File: src/rtl/mem_port_arbiter_if.sv
// Bus bundle for mem_port_arbiter: fetch request/response, data request/response,
// and the single memory port.
//   slave  : arbiter view (takes requests, drives responses and the memory port)
//   master : environment view (requesters plus memory model)
// Ports follow the arbiter's signal names: if_req_*/if_resp_*, d_req_*/d_resp_*, mem_*.
interface mem_port_arbiter_if #(
   parameter int unsigned AW = 32,
   parameter int unsigned DW = 32
);
   // fetch requester
   logic          if_req_valid;
   logic [AW-1:0] if_req_addr;
   logic          if_req_ready;
   logic          if_resp_valid;
   logic [DW-1:0] if_resp_data;
   logic          if_resp_err;
   // data requester
   logic          d_req_valid;
   logic          d_req_we;
   logic [AW-1:0] d_req_addr;
   logic [DW-1:0] d_req_wdata;
   logic          d_req_ready;
   logic          d_resp_valid;
   logic [DW-1:0] d_resp_data;
   logic          d_resp_err;
   // memory port
   logic          mem_en;
   logic          mem_we;
   logic [AW-1:0] mem_addr;
   logic [DW-1:0] mem_wdata;
   logic [DW-1:0] mem_rdata;
   logic          mem_ack;

   modport slave (
      input  if_req_valid, if_req_addr,
      output if_req_ready, if_resp_valid, if_resp_data, if_resp_err,
      input  d_req_valid, d_req_we, d_req_addr, d_req_wdata,
      output d_req_ready, d_resp_valid, d_resp_data, d_resp_err,
      output mem_en, mem_we, mem_addr, mem_wdata,
      input  mem_rdata, mem_ack
   );

   modport master (
      output if_req_valid, if_req_addr,
      input  if_req_ready, if_resp_valid, if_resp_data, if_resp_err,
      output d_req_valid, d_req_we, d_req_addr, d_req_wdata,
      input  d_req_ready, d_resp_valid, d_resp_data, d_resp_err,
      input  mem_en, mem_we, mem_addr, mem_wdata,
      output mem_rdata, mem_ack
   );
endinterface

File: src/rtl/mem_port_arbiter.sv
// mem_port_arbiter: shares one single-ported memory between instruction fetch (IF)
// and the MEM-stage data requester. One access at a time: accept in IDLE, hold the
// memory port in BUSY until mem_ack or timeout, pulse a one-cycle response in RESP.
// Ports:
//   clock, reset  single clock, synchronous active-high reset
//   bus           mem_port_arbiter_if.slave (requests, responses, memory port)
// Parameters: AW address width, DW data width, TIMEOUT max mem_en cycles without ack.
// Optional build macro ARB_ROUND_ROBIN_EN: on contention, grant alternates away from
// the last winner; otherwise data always beats fetch.
module mem_port_arbiter #(
   parameter int unsigned AW      = 32,
   parameter int unsigned DW      = 32,
   parameter int unsigned TIMEOUT = 15
) (
   input  logic                clock,
   input  logic                reset,
   mem_port_arbiter_if.slave   bus
);

   localparam int unsigned CW  = 8;
   localparam logic [CW-1:0] TMO = CW'(TIMEOUT);

   typedef enum logic [1:0] {
      IDLE = 2'd0,
      BUSY = 2'd1,
      RESP = 2'd2
   } state_t;

   state_t        state;
   logic [CW-1:0] cnt;
   logic          owner_d;     // 1 = data requester owns the access in flight
   logic          mem_en;
   logic          mem_we;
   logic [AW-1:0] mem_addr;
   logic [DW-1:0] mem_wdata;
   logic          if_resp_valid;
   logic [DW-1:0] if_resp_data;
   logic          if_resp_err;
   logic          d_resp_valid;
   logic [DW-1:0] d_resp_data;
   logic          d_resp_err;

   logic          d_ready_c;
   logic          if_ready_c;
   logic          grant_d_c;
   logic          grant_if_c;
   logic [CW-1:0] cnt_inc_c;
   logic          done_c;
   logic [DW-1:0] rdata_c;

`ifdef ARB_ROUND_ROBIN_EN
   logic          last_grant_d;   // 1 = data won the previous acceptance

   // On contention the requester that did not win last time is preferred.
   always_comb begin
      d_ready_c  = (state == IDLE) && !(bus.if_req_valid && last_grant_d);
      if_ready_c = (state == IDLE) && !(bus.d_req_valid && !last_grant_d);
   end
`else
   // Data beats fetch: the MEM-stage instruction is older.
   always_comb begin
      d_ready_c  = (state == IDLE);
      if_ready_c = (state == IDLE) && !bus.d_req_valid;
   end
`endif

   // Acceptance strobes and BUSY completion terms.
   always_comb begin
      grant_d_c  = bus.d_req_valid && d_ready_c;
      grant_if_c = bus.if_req_valid && if_ready_c;
      cnt_inc_c  = (cnt == TMO) ? cnt : cnt + CW'(1);
      // An ack on the limit cycle still completes cleanly.
      done_c     = bus.mem_ack || (cnt_inc_c == TMO);
      rdata_c    = (bus.mem_ack && !mem_we) ? bus.mem_rdata : '0;
   end

   // Control FSM with registered memory-port and response outputs.
   always_ff @(posedge clock) begin
      if (reset) begin
         state         <= IDLE;
         cnt           <= '0;
         owner_d       <= 1'b0;
         mem_en        <= 1'b0;
         mem_we        <= 1'b0;
         mem_addr      <= '0;
         mem_wdata     <= '0;
         if_resp_valid <= 1'b0;
         if_resp_data  <= '0;
         if_resp_err   <= 1'b0;
         d_resp_valid  <= 1'b0;
         d_resp_data   <= '0;
         d_resp_err    <= 1'b0;
`ifdef ARB_ROUND_ROBIN_EN
         last_grant_d  <= 1'b0;
`endif
      end else begin
         // Response valids are single-cycle pulses.
         if_resp_valid <= 1'b0;
         d_resp_valid  <= 1'b0;
         case (state)
            IDLE: begin
               if (grant_d_c || grant_if_c) begin
                  state     <= BUSY;
                  cnt       <= '0;
                  owner_d   <= grant_d_c;
                  mem_en    <= 1'b1;
                  mem_we    <= grant_d_c && bus.d_req_we;
                  mem_addr  <= grant_d_c ? bus.d_req_addr : bus.if_req_addr;
                  mem_wdata <= grant_d_c ? bus.d_req_wdata : '0;
`ifdef ARB_ROUND_ROBIN_EN
                  last_grant_d <= grant_d_c;
`endif
               end
            end
            BUSY: begin
               if (!bus.mem_ack) begin
                  cnt <= cnt_inc_c;
               end
               if (done_c) begin
                  state  <= RESP;
                  mem_en <= 1'b0;
                  mem_we <= 1'b0;
                  if (owner_d) begin
                     d_resp_valid <= 1'b1;
                     d_resp_data  <= rdata_c;
                     d_resp_err   <= !bus.mem_ack;
                  end else begin
                     if_resp_valid <= 1'b1;
                     if_resp_data  <= rdata_c;
                     if_resp_err   <= !bus.mem_ack;
                  end
               end
            end
            RESP: begin
               state <= IDLE;
            end
            default: begin
               state <= IDLE;
            end
         endcase
      end
   end

   assign bus.d_req_ready   = d_ready_c;
   assign bus.if_req_ready  = if_ready_c;
   assign bus.mem_en        = mem_en;
   assign bus.mem_we        = mem_we;
   assign bus.mem_addr      = mem_addr;
   assign bus.mem_wdata     = mem_wdata;
   assign bus.if_resp_valid = if_resp_valid;
   assign bus.if_resp_data  = if_resp_data;
   assign bus.if_resp_err   = if_resp_err;
   assign bus.d_resp_valid  = d_resp_valid;
   assign bus.d_resp_data   = d_resp_data;
   assign bus.d_resp_err    = d_resp_err;

endmodule

File: src/flat_wrapper.sv
// flat-port wrapper written by rule: the top's interface ports become plain ports
module mem_port_arbiter_flat 
#(
   parameter int unsigned AW      = 32,
   parameter int unsigned DW      = 32,
   parameter int unsigned TIMEOUT = 15
)
  (clock, reset, bus_if_req_valid, bus_if_req_addr, bus_if_req_ready, bus_if_resp_valid, bus_if_resp_data, bus_if_resp_err, bus_d_req_valid, bus_d_req_we, bus_d_req_addr, bus_d_req_wdata, bus_d_req_ready, bus_d_resp_valid, bus_d_resp_data, bus_d_resp_err, bus_mem_en, bus_mem_we, bus_mem_addr, bus_mem_wdata, bus_mem_rdata, bus_mem_ack);
  mem_port_arbiter_if #(.AW(AW), .DW(DW)) bus_i ();
  input  logic clock;
  input  logic reset;
  input wire logic [$bits(bus_i.if_req_valid)-1:0] bus_if_req_valid;
  input wire logic [$bits(bus_i.if_req_addr)-1:0] bus_if_req_addr;
  output wire logic [$bits(bus_i.if_req_ready)-1:0] bus_if_req_ready;
  output wire logic [$bits(bus_i.if_resp_valid)-1:0] bus_if_resp_valid;
  output wire logic [$bits(bus_i.if_resp_data)-1:0] bus_if_resp_data;
  output wire logic [$bits(bus_i.if_resp_err)-1:0] bus_if_resp_err;
  input wire logic [$bits(bus_i.d_req_valid)-1:0] bus_d_req_valid;
  input wire logic [$bits(bus_i.d_req_we)-1:0] bus_d_req_we;
  input wire logic [$bits(bus_i.d_req_addr)-1:0] bus_d_req_addr;
  input wire logic [$bits(bus_i.d_req_wdata)-1:0] bus_d_req_wdata;
  output wire logic [$bits(bus_i.d_req_ready)-1:0] bus_d_req_ready;
  output wire logic [$bits(bus_i.d_resp_valid)-1:0] bus_d_resp_valid;
  output wire logic [$bits(bus_i.d_resp_data)-1:0] bus_d_resp_data;
  output wire logic [$bits(bus_i.d_resp_err)-1:0] bus_d_resp_err;
  output wire logic [$bits(bus_i.mem_en)-1:0] bus_mem_en;
  output wire logic [$bits(bus_i.mem_we)-1:0] bus_mem_we;
  output wire logic [$bits(bus_i.mem_addr)-1:0] bus_mem_addr;
  output wire logic [$bits(bus_i.mem_wdata)-1:0] bus_mem_wdata;
  input wire logic [$bits(bus_i.mem_rdata)-1:0] bus_mem_rdata;
  input wire logic [$bits(bus_i.mem_ack)-1:0] bus_mem_ack;
  assign bus_i.if_req_valid = bus_if_req_valid;
  assign bus_i.if_req_addr = bus_if_req_addr;
  assign bus_if_req_ready = bus_i.if_req_ready;
  assign bus_if_resp_valid = bus_i.if_resp_valid;
  assign bus_if_resp_data = bus_i.if_resp_data;
  assign bus_if_resp_err = bus_i.if_resp_err;
  assign bus_i.d_req_valid = bus_d_req_valid;
  assign bus_i.d_req_we = bus_d_req_we;
  assign bus_i.d_req_addr = bus_d_req_addr;
  assign bus_i.d_req_wdata = bus_d_req_wdata;
  assign bus_d_req_ready = bus_i.d_req_ready;
  assign bus_d_resp_valid = bus_i.d_resp_valid;
  assign bus_d_resp_data = bus_i.d_resp_data;
  assign bus_d_resp_err = bus_i.d_resp_err;
  assign bus_mem_en = bus_i.mem_en;
  assign bus_mem_we = bus_i.mem_we;
  assign bus_mem_addr = bus_i.mem_addr;
  assign bus_mem_wdata = bus_i.mem_wdata;
  assign bus_i.mem_rdata = bus_mem_rdata;
  assign bus_i.mem_ack = bus_mem_ack;
  mem_port_arbiter #(.AW(AW), .DW(DW), .TIMEOUT(TIMEOUT)) u_core (.clock(clock), .reset(reset), .bus(bus_i));
endmodule
File: config.mk
export PLATFORM = asap7
export DESIGN_NAME = mem_port_arbiter_flat
export DESIGN_NICKNAME = d
export VERILOG_FILES = /design/src/rtl/mem_port_arbiter_if.sv /design/src/rtl/mem_port_arbiter.sv /design/src/flat_wrapper.sv
export SDC_FILE = /design/constraint.sdc
export NUM_CORES = 1
export LEC_CHECK = 0
export BUFFER_PORTS_ARGS = -buffer_cell BUFx4_ASAP7_75t_R
export CAP_MARGIN = 20
export CORE_MARGIN = 1
export CORE_UTILIZATION = 30
export CORNER = BC
export DETAILED_ROUTE_END_ITERATION = 7
export GPL_TIMING_DRIVEN = 0
export PLACE_DENSITY_LB_ADDON = 0.15
export SYNTH_ARGS = -nofsm -noshare
export SYNTH_HDL_FRONTEND = slang
export SYNTH_SLANG_ARGS = --single-unit
File: constraint.sdc
# times in ps, capacitances in fF
create_clock -name clock -period 234 [get_ports clock]
set_input_delay 11.7 -clock clock [delete_from_list [all_inputs] [get_ports clock]]
set_output_delay 11.7 -clock clock [all_outputs]
set_load 3 [all_outputs]
# == Yosys cells after proc, flatten, opt, wreduce, memory -nomap -nowiden ==
# Index checks and enable logic that the tools add are counted.
# op_classes
add_sub_neg,1
eq_ne,6
mux,17
n_bitwise,3
n_reduce_logical,19
# ops
op,n
two-way mux 32 bit,3
two-way mux 8 bit,3
equality test 8 x 4 -> 1 bit (second input constant),2
case mux 8 bit (2 select lines),1
AND reduction 3 bit,4
adder 8 x 1 -> 8 bit (second input constant),1
logical AND 1 bit,5
two-way mux 1 bit,5
two-way mux 2 bit,2
!= test 2 bit (second input constant),2
case mux 1 bit (2 select lines),2
case mux 2 bit (2 select lines),1
AND reduction 2 bit,2
logical NOT 1 bit,3
NOT 1 bit,3
OR reduction 3 bit,1
equality test 2 x 1 -> 1 bit (second input constant),1
logical NOT 2 bit,1
logical OR 1 bit,2
!= test 2 x 1 -> 1 bit (second input constant),1
nonzero test 2 bit,1
# word_totals
register_bits,145
in_bits,134
output_inout_bits,136
wordCells,59

# == Depth between registers and ports, before layout ==
# Gate-level depths: netlist of run 1.
# logic_depth
depth_word,6
mapped_depth,7

# == Least setup slack after synthesis of run 1 ==
# No wires, ideal clock.
# synth_path
path_kind,reg2reg
start,reg u_core.cnt[1]
end,"reg u_core.if_resp_data[0], in the netlist u_core.bus.if_resp_data[0]"
setup_time_ps,7.0
t_arrival_ps,209.3
slack_ps,17.6
stages_incl_launch_ff,7
period_less_slack_ps,216.4
path_cell_list,DFFHQNx1 OR4x1 OR4x2 AO221x1 OA22x2 BUFx6f AO21x2
# synth_between
elab_chain_cells,5
# synth_lines
item,line_no,source
from (decl),mem_port_arbiter.sv:30,logic [CW-1:0] cnt;
from (signal assigned),mem_port_arbiter.sv:117,cnt <= cnt_inc_c;
adder 8 x 1 -> 8 bit or equality test 8 x 4 -> 1 bit (tied branches),mem_port_arbiter.sv:71,cnt_inc_c = (cnt == TMO) ? cnt : cnt + CW'(1);
two-way mux 8 bit *,mem_port_arbiter.sv:71,
equality test 8 x 4 -> 1 bit *,mem_port_arbiter.sv:73,done_c = bus.mem_ack || (cnt_inc_c == TMO);
logical OR 1 bit *,mem_port_arbiter.sv:73,
AND reduction 3 bit (no line) *,--,
to (signal assigned),mem_port_arbiter.sv:129,if_resp_data <= rdata_c;
to (decl),mem_port_arbiter.sv:37,logic [DW-1:0] if_resp_data;
# Mark *: on every way between the ends. The rest lies on a longest branch, timed or not.
# A chain may end at the register's enable or synchronous reset.

# == Worst setup path after layout of run 1 ==
# layout_path
start,reg u_core.cnt[2]
end,"reg u_core.if_resp_data[21], in the netlist u_core.bus.if_resp_data[21]"
# Same word-level chain as after synthesis.

==> out/qor.txt, run 1 <==
Status -> finished, final reports clean
Max_cap viols -> 0
Slew HR -> 0.807
Min Tclk post-route -> 228 ps
Worst-path clk slew -> 14 ps
Critical Path Stages -> 6
Starting density of the core -> 0.306
IO buf count -> 268
Commonest non-fill, non-tap cell in the layout -> BUFx2
Final hold viol count -> 0
# setup viols final -> 0
Vias in the first global route -> 9269
CTS buffer count -> 17
Required time of the worst setup path -> 291 ps
Leak -> 106 nW
Count of inserted antenna diode cells -> 0
Synth Register Bits -> 145
Final Slew Violations -> 0
Final antenna-violating net count -> 0
Area Overhead vs Synth -> 56.4%
Detailed-route DRC error count -> 0
Post-synth ARST share -> 0
Global placement routability congestion -> 0.545
Hold Path Depth -> 5
CP startpoint kind -> register
Fmax -> 4.39 GHz
Top delay family on crit path -> simple AND/OR/NAND/NOR gates
Post-DP HPWL -> 2.23 mm
Post-Synthesis Cells -> 836
All-Layer GR Usage -> 0.0874
Critical path, cell by cell -> OR4x1 -> OR4x2 -> AO221x1 -> OA22x2 -> BUFx6f -> AO21x2
Worst skew pair latency -> 62 ps
Netlist cell types -> 29
Syn avg cell area -> 0.122 µm²
Buf+Inv Stages, Crit Path -> 1
Nets -> 1506
CTS Buffer Depth -> 2
CTS tree -> done
Non-filler cells, final -> 1519
Grt total ovfl -> 0
Worst Tran Pin Value -> 61.7 ps
Clk sinks -> 145
Synth warn -> 1
Critical Path Max Stage Delay -> 49 ps
CP Capture Type -> register
Critical Path AT -> 285 ps
Die area -> 416 µm²
WL M2 -> 1.22 mm
Clock tree root buffer cell -> BUFx4
Die Y -> 20.4 µm
H-tree depth -> 4
Most used DFF post-synth -> DFFHQNx1
Total number of vias -> 9307
Commonest cells after routing, fill and taps aside -> BUFx2, BUFx4, INVx1, DFFHQNx1, NOR2x1
Syn_nets -> 970
Max VDD drop -> 0.00774 V
Ranking of synthesized cells by area -> DFFHQNx1, AND5x1, INVx1
Core ar. -> 332 µm²
M4 wire length -> 357 µm
Layout Skew -> 3.37 ps
Placed Cells -> 1238
Row count -> 67
Crit share post-route -> 0.974
Via-per-instance ratio -> 6.13
Area leader, netlist -> DFFHQNx1
Share of Yosys cell area claimed by the top area cell type -> 0.416
Drt pass-1 iters -> 3
Critical-path maximum fanout -> 10
IO Count -> 270
Reg2reg path depth -> 6
Worst path slowest cell -> DFFHQNx2
Crit Path Category -> reg -> reg
Power per cell area -> 19200 mW/mm²
Die width -> 20.4 µm
Largest net degree at the start of global routing -> 17
Wire length per cell -> 1.95 µm
RSZ-0062 raised after global routing -> no
M3 WL post-DR -> 1.29 mm
Initial drt markers -> 141
WL final -> 2.97 mm
Proportion of layout cells with a drive suffix above 1 -> 0.586
Cell Area, Synth -> 102 µm²
Sequential cell area fraction in the yosys report -> 0.416
Hold Crit Class -> in -> reg
Global-route wire length before repair -> 4.66 mm
Finished Core Util -> 0.479
kinds of logic (layout without fill, tap and decap cells):
group,count (synthesis),in the layout,synth area share
simple gates,269,269,0.252
buf+inv,222,771,0.122
compound gates,199,199,0.208
flops,145,145,0.416
xor+xnor,1,1,0.00158
registers in the layout, summed over array words and instances, names as in the netlist:
name,cells
u_core.bus.if_resp_data,32
u_core.bus.mem_en,1
u_core.bus.d_resp_err,1
u_core.bus.if_resp_valid,1
u_core.state,2
u_core.bus.mem_addr,32
u_core.bus.d_resp_valid,1
u_core.bus.mem_we,1
u_core.bus.if_resp_err,1
u_core.bus.d_resp_data,32
u_core.cnt,8
u_core.bus.mem_wdata,32
u_core.owner_d,1
per-stage QoR:
stage               cell area [µm²]  TNS, ps  hold slack, ps  setup WS [ps]  total power, mW
finish                          159        0            4.03           6.02             3.06
global route                    159        0           0.215          0.740             3.13
CTS                             158        0            1.71           1.44             3.08
detailed placement              133   -0.291            36.6         -0.236             1.65
global placement                133        0            36.0          0.299             1.65
floorplan                       102        0            20.4           17.6             1.43
area by class of cell:
type	count	area, µm²
fillers	1775	173
multi-input cells	469	47.0
repair buffers	518	45.7
flip-flops and latches	145	42.4
clock buffers	30	7.44
inverters	145	6.34
plain buffers	76	5.99
well taps	134	3.91
clock inverters	2	0.233
cells in the mapped netlist, types with 11 or more instances:
cell	number
NAND2x1	41
AND2x2	68
OA211x2	35
NOR2x1	69
DFFHQNx1	145
BUFx2	70
AO21x1	44
INVx1	145
AO21x2	59
AND5x1	64
OA21x2	11
AO32x1	32
worst reg2reg max path: stages, from the launching register on:
cell and delay (ps):
DFFHQNx2 49, OR4x1 39, OR4x2 40, AO221x1 26, OA22x2 27, BUFx6f 22, AO21x2 20
power breakdown:
part	switching [mW]	internal (mW)	total (mW)
registers	0.0333	1.02	1.05
clock network	0.416	0.919	1.34
logic	0.293	0.382	0.674
path summary, 6_finish.rpt:
| path | startpoint | end | slack, ps |
|---|---|---|---|
| hold / removal | bus_d_req_wdata[8] | u_core.bus.mem_wdata[8] | 4 |
| hold reg to reg | u_core.bus.d_resp_err | u_core.bus.d_resp_err | 37 |
| setup / recovery | u_core.cnt[2] | u_core.bus.if_resp_data[21] | 6 |
| setup reg to reg | u_core.cnt[2] | u_core.bus.if_resp_data[21] | 6 |
repair_timing:
| action | in CTS | in global routing |
|---|---|---|
| gates resized for setup | 4 | 3 |
| hold buffers | 241 | 0 |
| pin swaps | 0 | 4 |
| endpoints found under the setup margin | 16 | 50 |
| hold endpoints to repair | 142 | 0 |
| setup buffers | 2 | 7 |
layer usage:
layer,vias to the layer above,part of all wire,GRT usage
M7,-,0,0
M6,0,0,0
M5,0,0.034,0.0206
M4,119,0.12,0.0518
M3,477,0.43,0.164
M2,4806,0.41,0.193
M1,3905,-,-
(Power assumes the default switching activity.)
==> run 2: changes to the inputs <==
==> constraint.sdc (replaced) <==
# times in ps, capacitances in fF
create_clock -name clock -period 234 [get_ports clock]
set_input_delay 35.1 -clock clock [delete_from_list [all_inputs] [get_ports clock]]
set_output_delay 35.1 -clock clock [all_outputs]
set_load 3 [all_outputs]
==> out/qor.txt, run 2 (synthesis gave the netlist of run 1 again) <==
Worst path slowest cell -> DFFHQNx2
Final instance area -> 142 µm²
Total number of vias -> 8280
All-Layer GR Usage -> 0.0829
H-tree depth -> 4
Wire length per cell -> 2.21 µm
Min Tclk post-route -> 226 ps
Proportion of layout cells with a drive suffix above 1 -> 0.504
IO buf count -> 268
Max VDD drop -> 0.00767 V
IO Count -> 270
Post-placement cell area -> 133 µm²
Top delay family on crit path -> simple AND/OR/NAND/NOR gates
Largest net degree at the start of global routing -> 21
Total power -> 2.96 mW
Initial drt markers -> 163
Die area -> 416 µm²
Commonest non-fill, non-tap cell in the layout -> BUFx4
CP startpoint kind -> register
Grt total ovfl -> 0
Critical path, cell by cell -> OR4x1 -> OR4x2 -> AO221x1 -> OA22x2 -> BUFx6f -> AO21x2
# setup viols final -> 0
Required time of the worst setup path -> 291 ps
Critical Path AT -> 284 ps
Die width -> 20.4 µm
Reg2reg path depth -> 6
RSZ-0062 raised after global routing -> no
Slew HR -> 0.810
Buf+Inv Stages, Crit Path -> 1
Max_cap viols -> 0
Die Y -> 20.4 µm
Reg2reg start -> u_core.cnt[2]
Clk sinks -> 145
Finished Core Util -> 0.429
Status -> finished, final reports clean
Drt pass-1 iters -> 4
Core ar. -> 332 µm²
WL final -> 2.85 mm
Clock tree root buffer cell -> BUFx4
Critical Path Max Stage Delay -> 49 ps
CP Capture Point -> u_core.bus.if_resp_data[21]
Crit Path Category -> reg -> reg
Worst skew pair latency -> 62 ps
Layout Skew -> 3.39 ps
Hold Crit Class -> in -> reg
Crit path launch -> u_core.cnt[2]
CTS Buffer Depth -> 2
Worst-path clk slew -> 14 ps
Crit share post-route -> 0.967
CTS tree -> done
Commonest cells after routing, fill and taps aside -> BUFx4, INVx1, DFFHQNx1, BUFx2, NOR2x1
Non-filler cells, final -> 1292
Via-per-instance ratio -> 6.41
Critical Path Stages -> 6
Row count -> 67
Worst Tran Pin Value -> 60.7 ps
CP Capture Type -> register
Reg2Reg Capture Point -> u_core.bus.if_resp_data[21]
Final hold viol count -> 0
Fmax -> 4.42 GHz
Nets -> 1279
Starting density of the core -> 0.306
Count of inserted antenna diode cells -> 0
Global-route wire length before repair -> 4.33 mm
Final Slew Violations -> 0
Placed Cells -> 1238
Vias in the first global route -> 8062
Power per cell area -> 20800 mW/mm²
Setup slack, reg-to-reg -> 8 ps
Area Overhead vs Synth -> 40.1%
Final antenna-violating net count -> 0
Global placement routability congestion -> 0.545
Post-DP HPWL -> 2.23 mm
CTS buffer count -> 17
Detailed-route DRC error count -> 0
Critical-path maximum fanout -> 10
Leak -> 96.2 nW
Hold WS -> 3.96 ps
run 2: layer usage:
metal  vias to the layer above  track usage  wire (µm)
M3                         458        0.146       1190
M7                           -            0          0
M2                        4252        0.185       1180
M1                        3451            -          -
M4                         119       0.0553        365
M5                           0       0.0230        113
M6                           0            0          0
run 2: area by class of cell:
type	count	area, µm²
fill	1771	190
multi-input combinational	469	47.0
sequential	145	42.4
timing repair buffer	292	29.2
clock buffer	30	7.44
inverter	145	6.34
buffer	75	5.92
tap	134	3.91
clock inverter	2	0.233
run 2: through the flow:
step	setup TNS (ps)	setup WS (ps)
after CTS	0	1.44
final	0	7.76
after global routing	0	1.54
after floorplan	0	17.6
after global placement	0	0.299
after detailed placement	-0.291	-0.236
run 2: how the worst min path moves through the flow:
stage,start,slack [ps],depth (start not counted),endpoint
4_1_cts,bus_mem_rdata[29],1,3,u_core.bus.d_resp_data[29]
5_1_grt,bus_d_req_wdata[6],0.06,3,u_core.bus.mem_wdata[6]
6_report,bus_d_req_wdata[16],4,3,u_core.bus.mem_wdata[16]
3_5_place_dp,u_core.bus.d_resp_err,37,1,u_core.bus.d_resp_err
2_1_floorplan,u_core.bus.d_resp_err,35,1,u_core.bus.d_resp_err
3_3_place_gp,u_core.bus.d_resp_err,36,1,u_core.bus.d_resp_err
run 2: power breakdown:
group	leakage [nW]	switching, mW	internal [mW]
logic	64.8	0.268	0.308
clock network	7.50	0.415	0.919
registers	23.9	0.0332	1.02
run 2: timing repair:
action                                  in CTS  in global routing
gates resized for setup                      4                  3
pin swaps                                    0                  4
hold endpoints to repair                     3                 11
hold buffers                                 3                 11
endpoints found under the setup margin      17                 51
setup buffers                                2                  8
run 2: tightest hold or removal path: stages:
cell,delay (ps)
BUFx4,15
AO32x1,16
AND2x2,13
==> run 3: changes to the inputs <==
--- a/config.mk
+++ b/config.mk
@@ -8,7 +8,7 @@
 export BUFFER_PORTS_ARGS = -buffer_cell BUFx4_ASAP7_75t_R
 export CAP_MARGIN = 20
 export CORE_MARGIN = 1
-export CORE_UTILIZATION = 30
+export CORE_UTILIZATION = 49
 export CORNER = BC
 export DETAILED_ROUTE_END_ITERATION = 7
 export GPL_TIMING_DRIVEN = 0
==> out/qor.txt, run 3 (synthesis gave the netlist of run 1 again) <==
Slew HR -> 0.814
Critical-path maximum fanout -> 10
Global-route wire length before repair -> 3.86 mm
Wire length per cell -> 2.00 µm
Leak -> 92.1 nW
Post-DP HPWL -> 1.98 mm
Vias in the first global route -> 7894
IO Count -> 270
Count of inserted antenna diode cells -> 0
IO buf count -> 268
Initial drt markers -> 178
Power per cell area -> 18600 mW/mm²
# setup viols final -> 0
Worst skew pair latency -> 61 ps
Die Y -> 16.4 µm
Final hold viol count -> 0
Die width -> 16.4 µm
CTS buffer count -> 17
Proportion of layout cells with a drive suffix above 1 -> 0.494
Detailed-route DRC error count -> 0
Total power -> 2.57 mW
Layout Skew -> 3.18 ps
Global placement routability congestion -> 0.574
Non-filler cells, final -> 1247
CP Capture Type -> register
Crit Path Category -> reg -> reg
Multi-input gate area -> 47.0 µm²
Status -> finished, final reports clean
H-tree depth -> 4
Fillers -> 1135
Worst Tran Pin Value -> 59.5 ps
Fmax -> 4.31 GHz
Max_cap viols -> 0
Placed Cells -> 1210
Total number of vias -> 8369
Clock tree root buffer cell -> BUFx4
Grt total ovfl -> 0
Row count -> 53
Commonest non-fill, non-tap cell in the layout -> BUFx4
Commonest cells after routing, fill and taps aside -> BUFx4, INVx1, DFFHQNx1, BUFx2, NOR2x1
Crit share post-route -> 0.992
Die area -> 269 µm²
All-Layer GR Usage -> 0.112
CTS Buffer Depth -> 2
Min Tclk post-route -> 232 ps
WL final -> 2.50 mm
CP startpoint kind -> register
Required time of the worst setup path -> 291 ps
Nets -> 1262
Starting density of the core -> 0.495
Drt pass-1 iters -> 4
Worst-path clk slew -> 13 ps
Final antenna-violating net count -> 0
Area Overhead vs Synth -> 35.6%
Hold WS -> 5.54 ps
Core ar. -> 206 µm²
FF+latch area -> 42.3 µm²
Max VDD drop -> 0.00651 V
Via-per-instance ratio -> 6.71
Hold Crit Class -> in -> reg
Largest net degree at the start of global routing -> 20
Final Slew Violations -> 0
Clk sinks -> 145
Finished Core Util -> 0.671
CTS tree -> done
Critical Path AT -> 289 ps
-- run 3: cell count changes in the layout (fill, tap and decap cells not counted), sizes merged --
cell,before,now
INV,147,158
BUF,397,369
-- run 3: metal layers --
metal | global-route usage | vias up | routed length, µm
M1 | - | 3417 | -
M2 | 0.245 | 4253 | 915
M3 | 0.202 | 544 | 1090
M4 | 0.0679 | 153 | 358
M5 | 0.0406 | 2 | 138
M6 | 0 | 0 | 0
M7 | 0 | - | 0
-- run 3: metrics by stage --
step / setup WS, ps / area [µm²] / TNS [ps]
6_report: 1.98 / 138 / 0
5_1_grt: -0.231 / 138 / -0.492
4_1_cts: 0.674 / 138 / 0
3_5_place_dp: 2.21 / 132 / 0
3_3_place_gp: 1.85 / 132 / 0
2_1_floorplan: 17.6 / 102 / 0
-- run 3: worst paths after layout --
path                                             from                          end  slack, ps  cells past startpoint
worst max-delay path                    u_core.cnt[0]  u_core.bus.if_resp_data[21]          2                      6
worst min register to register  u_core.bus.d_resp_err        u_core.bus.d_resp_err         37                      1
worst min-delay path              bus_d_req_wdata[21]     u_core.bus.mem_wdata[21]          6                      3
worst max register to register          u_core.cnt[0]  u_core.bus.if_resp_data[21]          2                      6
-- run 3: power breakdown --
| part | leakage [nW] | switching [mW] | internal (mW) |
|---|---|---|---|
| logic | 63.4 | 0.265 | 0.304 |
| clock network | 4.84 | 0.426 | 0.527 |
| registers | 23.8 | 0.0339 | 1.02 |
| total | 92.1 | 0.724 | 1.85 |
-- run 3: layout make-up --
cell class / instances / area share
multi-input cells: 469 / 0.341
clock inverters: 13 / 0.00889
clock buffers: 19 / 0.0293
plain buffers: 75 / 0.0429
repair buffers: 275 / 0.203
well taps: 106 / 0.0224
flip-flops and latches: 145 / 0.307
inverters: 145 / 0.0460
-- run 3: worst max-delay path, stage by stage (launching register included) --
cell and delay [ps]:
DFFHQNx2 52, OR4x1 37, OR4x2 42, AO221x1 24, OA22x2 27, BUFx6f 20
AO21x2 18
-- run 3: what timing repair did --
item                                   4_1_cts  5_1_grt
endpoints found under the hold margin        3        0
pin swaps                                    0        1
resized for setup                            2        2
hold buffers                                 3        0
setup buffers                                2        2
setup endpoints to repair                    2       60
